**config.mk**
```make
export PLATFORM = asap7
export DESIGN_NAME = priority_arbiter4
export DESIGN_NICKNAME = d
export VERILOG_FILES = /design/src/rtl/priority_arbiter4.sv
export SDC_FILE = /design/constraint.sdc
export NUM_CORES = 1
export LEC_CHECK = 0
export BUFFER_PORTS_ARGS = -buffer_cell BUFx2_ASAP7_75t_R
export CAP_MARGIN = 5
export CORE_ASPECT_RATIO = 1.75
export CORE_UTILIZATION = 45
export CORNER = WC
export CTS_CLUSTER_DIAMETER = 20
export DETAILED_ROUTE_END_ITERATION = 8
export GPL_TIMING_DRIVEN = 0
export PLACE_DENSITY = 0.66
export SYNTH_ARGS = -nofsm -noshare
export SYNTH_HDL_FRONTEND = slang
export SYNTH_SLANG_ARGS = --single-unit
```
**constraint.sdc**
```tcl
# times in ps, capacitances in fF
create_clock -name clk -period 940 [get_ports clk]
set_clock_uncertainty 15 [all_clocks]
set_input_delay 94 -clock clk [delete_from_list [all_inputs] [get_ports clk]]
set_output_delay 94 -clock clk [all_outputs]
set_load 10 [all_outputs]
```
**src/rtl/priority_arbiter4.sv**
```systemverilog
// ----------------------------------------------------------------------------
// priority_arbiter4
//
// Four-requester arbiter. The key for each requester is {request, age,
// priority}, and the largest key wins. Ties are broken in a two-level tree:
// pair (0,1) favours 1, pair (2,3) favours 3, and the final stage favours the
// (2,3) winner. An owner keeps its grant while it requests. After HOLD_MAX
// consecutive grant cycles with someone else waiting, the grant is forcibly
// revoked, and one idle cycle follows before the next arbitration.
//
// Ports
//   clk        rising-edge clock
//   rst_n      asynchronous active-low reset
//   I_Req      per-requester request level (bit i = requester i)
//   I_Pri0..3  static priority of each requester
//   O_Grant    registered one-hot grant (zero when no owner)
//   O_Owner    registered owner index, valid while O_Busy=1
//   O_Busy     registered, OR of O_Grant
//   O_Revoke   registered one-cycle pulse on forced revocation
// ----------------------------------------------------------------------------
module priority_arbiter4 #(
    parameter int unsigned WIDTH_PRI = 4,
    parameter int unsigned WIDTH_AGE = 3,
    parameter int unsigned HOLD_MAX  = 16
) (
    input  logic                 clk,
    input  logic                 rst_n,
    input  logic [3:0]           I_Req,
    input  logic [WIDTH_PRI-1:0] I_Pri0,
    input  logic [WIDTH_PRI-1:0] I_Pri1,
    input  logic [WIDTH_PRI-1:0] I_Pri2,
    input  logic [WIDTH_PRI-1:0] I_Pri3,
    output logic [3:0]           O_Grant,
    output logic [1:0]           O_Owner,
    output logic                 O_Busy,
    output logic                 O_Revoke
);

    localparam int unsigned KeyW  = 1 + WIDTH_AGE + WIDTH_PRI;
    localparam int unsigned HoldW = (HOLD_MAX > 2) ? $clog2(HOLD_MAX) : 1;
    localparam logic [HoldW-1:0]     HoldLast = HoldW'(HOLD_MAX - 1);
    localparam logic [WIDTH_AGE-1:0] AgeMax   = '1;

    typedef enum logic [1:0] {
        StIdle,
        StGrant,
        StRevoke
    } state_e;

    state_e               r_state, w_state_d;
    logic [3:0]           r_grant, w_grant_d;
    logic [1:0]           r_owner, w_owner_d;
    logic                 r_busy;
    logic                 r_revoke, w_revoke_d;
    logic [HoldW-1:0]     r_hold, w_hold_d;
    logic [WIDTH_AGE-1:0] r_age [4];
    logic [WIDTH_AGE-1:0] w_age_d [4];

    logic [WIDTH_PRI-1:0] w_pri [4];
    logic [KeyW-1:0]      w_key [4];
    logic [1:0]           w_win01, w_win23, w_winner;
    logic [KeyW-1:0]      w_key01, w_key23;
    logic                 w_others;

    assign w_pri[0] = I_Pri0;
    assign w_pri[1] = I_Pri1;
    assign w_pri[2] = I_Pri2;
    assign w_pri[3] = I_Pri3;

    // The request bit is the key MSB, so any requester outranks every idle one.
    always_comb begin
        for (int i = 0; i < 4; i++) begin
            w_key[i] = {I_Req[i], r_age[i], w_pri[i]};
        end
    end

    // Tie-break tree: >= on the higher index makes ties favour 1, 3 and the (2,3) side.
    always_comb begin
        w_win01  = (w_key[1] >= w_key[0]) ? 2'd1 : 2'd0;
        w_key01  = (w_key[1] >= w_key[0]) ? w_key[1] : w_key[0];
        w_win23  = (w_key[3] >= w_key[2]) ? 2'd3 : 2'd2;
        w_key23  = (w_key[3] >= w_key[2]) ? w_key[3] : w_key[2];
        w_winner = (w_key23 >= w_key01) ? w_win23 : w_win01;
    end

    assign w_others = |(I_Req & ~r_grant);

    always_comb begin
        w_state_d  = r_state;
        w_grant_d  = r_grant;
        w_owner_d  = r_owner;
        w_hold_d   = r_hold;
        w_revoke_d = 1'b0;
        unique case (r_state)
            StIdle: begin
                w_grant_d = 4'b0000;
                if (|I_Req) begin
                    w_grant_d = 4'b0001 << w_winner;
                    w_owner_d = w_winner;
                    w_hold_d  = '0;
                    w_state_d = StGrant;
                end
            end
            StGrant: begin
                // A drop wins over a simultaneous timeout: no revoke pulse.
                if (!I_Req[r_owner]) begin
                    w_grant_d = 4'b0000;
                    w_state_d = StIdle;
                end else if (r_hold == HoldLast) begin
                    // Saturated: the grant is kept until somebody else asks.
                    if (w_others) begin
                        w_grant_d  = 4'b0000;
                        w_revoke_d = 1'b1;
                        w_state_d  = StRevoke;
                    end
                end else begin
                    w_hold_d = r_hold + 1'b1;
                end
            end
            StRevoke: begin
                w_grant_d = 4'b0000;
                w_state_d = StIdle;
            end
            default: begin
                w_grant_d = 4'b0000;
                w_state_d = StIdle;
            end
        endcase
    end

    // Ages clear while idle or owning (current or incoming), otherwise saturate upward.
    always_comb begin
        for (int i = 0; i < 4; i++) begin
            w_age_d[i] = r_age[i];
            if (!I_Req[i] || r_grant[i] || w_grant_d[i]) begin
                w_age_d[i] = '0;
            end else if (r_age[i] != AgeMax) begin
                w_age_d[i] = r_age[i] + 1'b1;
            end
        end
    end

    always_ff @(posedge clk or negedge rst_n) begin
        if (!rst_n) begin
            r_state  <= StIdle;
            r_grant  <= 4'b0000;
            r_owner  <= 2'd0;
            r_busy   <= 1'b0;
            r_revoke <= 1'b0;
            r_hold   <= '0;
            for (int i = 0; i < 4; i++) begin
                r_age[i] <= '0;
            end
        end else begin
            r_state  <= w_state_d;
            r_grant  <= w_grant_d;
            r_owner  <= w_owner_d;
            r_busy   <= |w_grant_d;
            r_revoke <= w_revoke_d;
            r_hold   <= w_hold_d;
            for (int i = 0; i < 4; i++) begin
                r_age[i] <= w_age_d[i];
            end
        end
    end

    assign O_Grant  = r_grant;
    assign O_Owner  = r_owner;
    assign O_Busy   = r_busy;
    assign O_Revoke = r_revoke;

endmodule

```
Word level (Yosys, flattened, before mapping). Index checks and enable logic that the tools add are counted.

Logic and storage cells: 90. Input port bits: 22. Bits in registers: 26. Output and inout port bits: 8.

$add $sub $neg: 5. Shift-type cells: 1. $lt $le $gt $ge: 4. Multiplexer cells: 33. Equal/unequal tests: 11. Bitwise gates (word level): 2. Reductions and logical operators: 24.

Operator list (count): $mux 4 (7); $ge 8x8->1 (3); $mux 3 (8); $ne 3x3->1 const B (6); $mux 8 (2); $pmux 4 s2 (2); $add 3x1->3 const B (4); $reduce_or 4->1 (3); $mux 2 (5); $reduce_bool 2->1 (5); $logic_or 1x1->1 (8); $mux 1 (7); $ne 2x2->1 const B (3); $add 4x1->4 const B (1); $and 4x4->4 (1); $eq 4x4->1 const B (1); $logic_not 1->1 (4); $not 4->4 (1); $pmux 2 s2 (1); $reduce_and 4->1 (1); $shl 1x2->4 const A (1); $lt 2x3->1 const B (1); $reduce_and 3->1 (1); $bmux 1 s2 (1); other kinds (3) (3).

Depth between registers and ports, before layout. Gate-level depths: netlist (run 1).

Depth after elaboration: 9. Depth in mapped cells: 13. Mapped depth without buffers: 10.

Worst setup path before layout (run 1). OpenSTA, ideal clock, no wires.

Path type: register -> register. Start point: reg r_age[7] (netlist name). End point: reg r_age[2] (netlist name). Clock period less this slack: 657.7 ps. Data required time: 892.6 ps. Setup slack: 282.3 ps. Setup time: 32.4 ps. Arrival: 610.3 ps. Cell stages (with the launch flop): 13. Cells stage by stage: DFFASRHQNx1 INVx1 AOI22x1 OR3x1 AND2x4 OA211x2 OA222x2 OR4x1 AO211x2 NAND2x2 BUFx6f OA211x2 BUFx6f.

Longest elaborated chain between the ends: 9. Elaborated cells between the ends (all ways): 11.

Ends and longest elaborated chain: start: declaration (line 56) `logic [WIDTH_AGE-1:0] r_age [4];`; start signal: indexed assignment (line 162) `r_age[i] <= w_age_d[i];`; $ge 8x8->1 (line 79, 80); $mux 8 (line 80) `w_key01 = (w_key[1] >= w_key[0]) ? w_key[1] : w_key[0];`; $ge 8x8->1 (line 83) `w_winner = (w_key23 >= w_key01) ? w_win23 : w_win01;`; $mux 2 (*) (line 83); $shl 1x2->4 (*) (line 98) `w_grant_d = 4'b0001 << w_winner;`; $mux 4 (*) (line 97) `if (|I_Req) begin`; $pmux 4 s2 (*) (line 94) `unique case (r_state)`; $logic_or 1x1->1 (*) (line 135) `if (!I_Req[i] || r_grant[i] || w_grant_d[i]) begin`; $mux 3 or $reduce_bool 2->1 (tied branches).

Every way passes the cells marked *; elsewhere a longest branch is shown, timed or not. A chain may end at the register's enable or synchronous reset.

Worst setup path after layout (run 1).
Start point: reg r_age[11] (netlist name). End point: reg r_age[5] (netlist name).

The elaborated chain is that of the path after synthesis.

==> impl_results.md, run 1 <==
* Status: finished, final reports clean
* Crit path to: r_age[5]
* Vias in the first global route at 2442
* Clock Latency Late Sink at 77 ps
* All-layer global routing usage at 7.392%
* Routing usage on M3 at 18.57%
* CP required at 977 ps
* Cell taking the most area after synthesis: DFFASRHQNx1
* Die area at 115.7 µm²
* Vias post-DR at 2575
* Diode count at 0
* Worst Setup SP: r_age[11]
* Peak supply drop at 1.526 mV
* WL M4 at 33 µm
* Worst slew margin relative to its limit at 43.88%
* Initial core utilization at 45.89%
* Power Density at 5497 nW/µm²
* Max Slew Vio Count at 0
* H-Tree Depth at 1
* Post-synth ARST share at 100.0%
* RePlAce Congestion at 0.5383
* WL M3 at 405 µm
* CTS Buf Count at 3
* Main flop type after synthesis: DFFASRHQNx1
* Syn. warnings at 1
* Cts repair resizes at 0
* Max-cap viol count at 0
* CTS tree: built
* Core footprint at 74.10 µm²
* Area delta synth->final at 17.11%
* Post-route ant nets at 0
* Row Count at 42
* Post-DP HPWL at 582.2 µm
* F_max at 1404 MHz
* Hold Slack at 21.48 ps
* Largest net degree at the start of global routing at 27
* Worst EP arrival at 749 ps
* Pre-antenna DRT Iters at 7
* Post-synthesis cell count at 259
* Synthesized area per cell at 0.1313 µm²
* First-pass GRT wire length at 1.110 mm
* Post-layout min period at 712.3 ps
* Post-synthesis sequential area ratio at 28.99%
* Endpoints failing setup at 0
* M2 wire length at 232 µm
* Reg2reg setup slack at 228 ps
* Vias per std cell at 6.470
* Routed len/inst at 1.731 µm
* Yosys cell types at 44
* Power Total at 218.9 µW
* Final core utilization at 53.74%
* Die height at 13.50 µm
* Endpoints failing hold at 0
* Most common cell in the netlist: INVx1
* Die X at 8.570 µm
* Worst Tran Pin Value at 179.6 ps
* LEAKAGE at 368.3 nW
* Fin cells at 398
* DP Cell Count at 395
* Design Area, Final at 39.82 µm²
* RSZ-0062 raised after global routing: no
* Final WS setup at 227.7 ps
* Io pins at 30
* Area share of the largest cell type after synthesis at 28.99%
* Hold WC Path Type: in -> async
* Type of origin of the critical path: register
* Most used routing layer: M3
* Reg2reg end: r_age[5]
* DP Area at 39.51 µm²
* Crit Reg-Reg Startpoint: r_age[11]
* Clk sinks at 26
* Setup Slack @ Placement at 233.7 ps
* CP Class: reg -> reg
* Post-CTS setup buffer count at 0
* Final worst path period share at 75.78%
* Drt total wl at 689 µm
* Fin nets at 338
* DRC at 0
* Total negative setup slack at 0 ps
* Synth cell count leaders: INVx1 (32), DFFASRHQNx1 (26), NAND2x1 (21)
* Share of cells above drive strength 1 at 40.45%
* CP Max Fanout at 10
* Worst setup EP type: register
* Area of the mapped netlist at 34.00 µm²
* Clock Tree Root: BUFx4
* Clock Path Buffers at 2
* Grt M2 use at 13.66%
* M4 usage at 1.079%
* Hold-fix buffers, CTS at 0
* # port buffers at 27
* Flops & latches, synth at 26
* Total gr overflow at 0
* DRT iter0 DRCs at 60
* Reg2Reg Depth at 12
* Clk slew on worst S/H paths at 39 ps
* Largest cells by area after synthesis: DFFASRHQNx1 (29%), OA211x2 (6.2%), NAND2x1 (5.4%)
## power breakdown
group	internal, mW	total (mW)	switching (mW)
combinational	0.0767	0.164	0.0872
sequential	0.0335	0.0430	0.00947
clock	0.00455	0.0116	0.00709
total	0.115	0.219	0.104
## critical path: stages (launching register included)
cell and delay, ps:
DFFASRHQNx1 119, INVx1 41, AO22x1 46, OR3x1 66, AND2x4 49, OA211x2 60
OA222x2 53, OR4x1 58, AO211x2 49, NAND2x2 26, BUFx6f 35, OA211x2 42
BUFx6f 23
## layout by cell type, fill, tap and decap left out, drive strengths merged, types with 5 or more instances in the layout
cell and instances:
BUF 45, INV 34, DFFASRHQN 26, TIEHI 26, NAND2 23, OA211 18
AND2 17, AO21 16, OA21 10, AND3 10, NOR2 8, AO32 7
MAJ 6, OAI21 6, OR2 5, OA22 5, XNOR2 5, AND4 5
## flip-flops by register name, indices dropped and copies added, names as in the netlist
signal	flops
r_age	12
O_Grant	4
r_hold	4
O_Owner	2
r_state	2
O_Busy	1
O_Revoke	1
## worst min-delay path by stage
stage / slack [ps] / depth (start not counted) / end
global route: 24 / 2 / r_age[11]
CTS: 26 / 2 / r_age[9]
detailed placement: 73 / 1 / r_hold[3]
global placement: 69 / 1 / r_hold[3]
finish: 21 / 1 / r_hold[2]
floorplan: 51 / 0 / O_Busy
## cell families (layout without fill, tap and decap cells)
group	Yosys count	after routing	share of synthesized area [%]
XOR/XNOR	5	5	2.401
AO/OA/AOI/OAI	91	91	33.75
buffers and inverters	49	79	9.177
adder cells (fa/ha/maj)	6	6	2.316
AND/OR/NAND/NOR	81	81	23.24
other	1	26	0.1286
flip-flops	26	26	28.99
## per-layer routing
layer	share of wire [%]	vias up
M4	4.8	12
M1	-	1018
M7	0	-
M5	2.5	0
M3	59	94
M6	0	0
M2	34	1451
## area by class of cell
type	count	area (µm²)
fillers	439	34.28
well taps	84	2.449
multi-input cells	183	20.98
repair buffers	27	1.968
flip-flops and latches	26	9.856
plain buffers	15	1.604
inverters	34	1.516
tie cells	26	1.137
clock buffers	3	0.3062
(Power assumes the default switching activity.)
==> run 2: changes to the inputs <==
--- a/config.mk
+++ b/config.mk
@@ -13,7 +13,7 @@
 export CTS_CLUSTER_DIAMETER = 20
 export DETAILED_ROUTE_END_ITERATION = 8
 export GPL_TIMING_DRIVEN = 0
-export PLACE_DENSITY = 0.66
+export PLACE_DENSITY = 0.68
 export SYNTH_ARGS = -nofsm -noshare
 export SYNTH_HDL_FRONTEND = slang
 export SYNTH_SLANG_ARGS = --single-unit
==> constraint.sdc (replaced) <==
# times in ps, capacitances in fF
create_clock -name clk -period 630 [get_ports clk]
set_clock_uncertainty 15 [all_clocks]
set_input_delay 63 -clock clk [delete_from_list [all_inputs] [get_ports clk]]
set_output_delay 63 -clock clk [all_outputs]
set_load 10 [all_outputs]
==> impl_results.md, run 2 (synthesized netlist as in run 1, its figures left out) <==
* Status: complete, but fails checks
* Failing checks: negative setup slack
* Die height at 13.50 µm (unchanged)
* Clock Tree Root: BUFx4
* Peak supply drop at 2.406 mV (+58%)
* Die X at 8.570 µm (unchanged)
* Largest net degree at the start of global routing at 27 (unchanged)
* Clock Path Buffers at 2 (unchanged)
* Switching share of power at 45.67% (-1.7 points)
* CP Class: reg -> reg
* Worst Tran Pin Value at 179.8 ps (+0.1953 ps)
* H-Tree Depth at 1 (unchanged)
* Max Used Layer: M5
* Switching power at 165.2 µW (+59%)
* Total of fill cells in the finished design at 407 (-7.3%)
* Vias in the first global route at 2717 (+11%)
* CTS tree: built
* Routed len/inst at 1.715 µm (-0.96%)
* Most flop-heavy register: r_age
* WL M3 at 439 µm (+8.4%)
* Worst path slowest cell: DFFASRHQNx1
* Worst EP arrival at 683 ps (-66 ps)
* CP Cell Sequence: BUFx3 > XNOR2x2 > OA211x2 > NAND2x2 > BUFx6f > OAI21x1 > OA211x2 > OR4x1 > AO211x2 > NAND2x2 > BUFx6f > OA211x2
* DP Area at 39.54 µm² (about the same)
* Worst setup EP type: register
* Reg2Reg Depth at 12 (unchanged)
* Power Total at 361.8 µW (+65%)
* Hold WC Path Type: in -> async
* Io pins at 30 (unchanged)
* DRC at 0 (unchanged)
* Core footprint at 74.10 µm² (unchanged)
* Die area at 115.7 µm² (unchanged)
* Initial core utilization at 45.89% (unchanged)
* Crit Reg-Reg Startpoint: r_age[11]
* Max stage delay on crit path at 99 ps (-20 ps)
* First-pass GRT wire length at 1.222 mm (+10%)
* All-layer global routing usage at 8.094% (+0.70 points)
* Area delta synth->final at 24.91%
* DRT iter0 DRCs at 38 (-37%)
* CP required at 669 ps (-308 ps)
* Clk slew on worst S/H paths at 43 ps (+4 ps)
* LEAKAGE at 407.0 nW (+10%)
* Fin cells at 431 (+8.3%)
* Leading cell type in the layout, fill and taps excluded: BUFx2
* CP Max Fanout at 8 (-2)
* F_max at 1552 MHz (+11%)
* Post-route ant nets at 0 (unchanged)
* Power Density at 8518 nW/µm² (+55%)
* Final core utilization at 57.32% (+3.6 points)
* Clock Power Share at 5.4% (about the same)
* Reg2reg setup slack at -14 ps (-242 ps)
* M2 wire length at 240 µm (+3.4%)
* Cell repeated most along the worst path: OA211x2
* Commonest cells after routing, fill and taps aside: BUFx2 (59), INVx1 (28), DFFASRHQNx1 (26), TIEHIx1 (26), NAND2x1 (20)
* Drt total wl at 739 µm (+7.3%)
* Fin nets at 370 (+9.5%)
* Register share of total power at 16.9% (-2.7 points)
* Worst slew margin relative to its limit at 43.82% (-0.061 points)
* Max-cap viol count at 0 (unchanged)
* Total negative setup slack at -102.8 ps (-102.8 ps)
* Total gr overflow at 0 (unchanged)
* Type of origin of the critical path: register
* Max Slew Vio Count at 0 (unchanged)
* Vias per std cell at 6.348 (-1.9%)
* Row Count at 42 (unchanged)
* Share of cells above drive strength 1 at 47.84% (+7.4 points)
* RePlAce Congestion at 0.5399 (+0.30%)
* Int Pwr at 196.1 µW (+71%)
* Final worst path period share at 102.3% (+26 points)
* Reg2reg end: r_age[2]
* # port buffers at 27 (unchanged)
* Crit path buf inv count at 3 (unchanged)
* Post-DP HPWL at 584 µm (+0.31%)
* Clock Latency Late Sink at 78 ps (about the same)
* Final WS setup at -14.34 ps (-242.0 ps)
* RSZ-0062 raised after global routing: yes
* Vias post-DR at 2736 (+6.3%)
* WL M4 at 28 µm (-15%)
* Endpoints failing setup at 13 (+13)
* Clk sinks at 26 (unchanged)
* Setup Slack @ Placement at -60.74 ps (-294.4 ps)
* Gate power share at 77.7% (+2.7 points)
* Design Area, Final at 42.47 µm² (+6.7%)
* Pre-antenna DRT Iters at 4 (-3)
* Max reg flops at 12 (unchanged)
* DP Cell Count at 395 (unchanged)
* CTS Buf Count at 3 (unchanged)
* Endpoints failing hold at 0 (unchanged)
* Hold Slack at 11.86 ps (-9.625 ps)
* Diode count at 0 (unchanged)
* Post-layout min period at 644.3 ps (-67.96 ps)
* Crit path max-delay family: compound AO/OA/AOI/OAI gates
==> run 2: area by class of cell <==
cell class	instances	area, µm²	area share (%)
tie cells	26	1.137	2.678
clock buffers	3	0.3062	0.7209
multi-input cells	183	21.11	49.71
plain buffers	8	0.8894	2.094
clock inverters	1	0.07290	0.1716
well taps	84	2.449	5.767
repair buffers	66	5.074	11.95
flip-flops and latches	26	9.856	23.21
inverters	34	1.575	3.708
==> run 2: how the worst max path moves through the flow <==
stage | from | end | slack, ps | depth (start not counted)
finish | r_age[11] | r_age[2] | -14 | 12
global route | r_age[8] | O_Owner[0] | -28 | 11
CTS | r_age[8] | O_Owner[0] | -12 | 10
detailed placement | r_age[11] | r_age[5] | -61 | 12
global placement | r_age[11] | r_age[5] | -62 | 12
floorplan | r_age[11] | r_age[2] | -21 | 12
==> run 2: power groups by stage <==
stage	Clock, mW	Combinational [mW]	Sequential [mW]
floorplan	0	0.217	0.0627
global placement	0	0.244	0.0652
detailed placement	0	0.245	0.0656
CTS	0.0195	0.273	0.0616
global route	0.0204	0.294	0.0624
finish	0.0194	0.281	0.0613
==> run 2: timing repair <==
action | 4_1_cts | 5_1_grt
gates resized for setup | 8 | 2
hold buffers | 2 | 0
setup buffers | 31 | 6
pin swaps | 27 | 10
endpoints found under the hold margin | 28 | 0
endpoints found under the setup margin | 18 | 17
==> run 2: metal layers <==
| metal | track usage, % | vias up |
|---|---|---|
| M3 | 20.16 | 103 |
| M7 | 0 | - |
| M2 | 14.88 | 1518 |
| M1 | - | 1084 |
| M5 | 2.500 | 0 |
| M4 | 1.044 | 31 |
| M6 | 0 | 0 |
==> run 2: worst register-to-register path, stage by stage (launching register included) <==
cell,delay [ps]
DFFASRHQNx1,99
BUFx3,36
XNOR2x2,51
OA211x2,68
NAND2x2,36
BUFx6f,33
OAI21x1,16
OA211x2,55
OR4x1,58
AO211x2,49
NAND2x2,29
BUFx6f,33
OA211x2,41
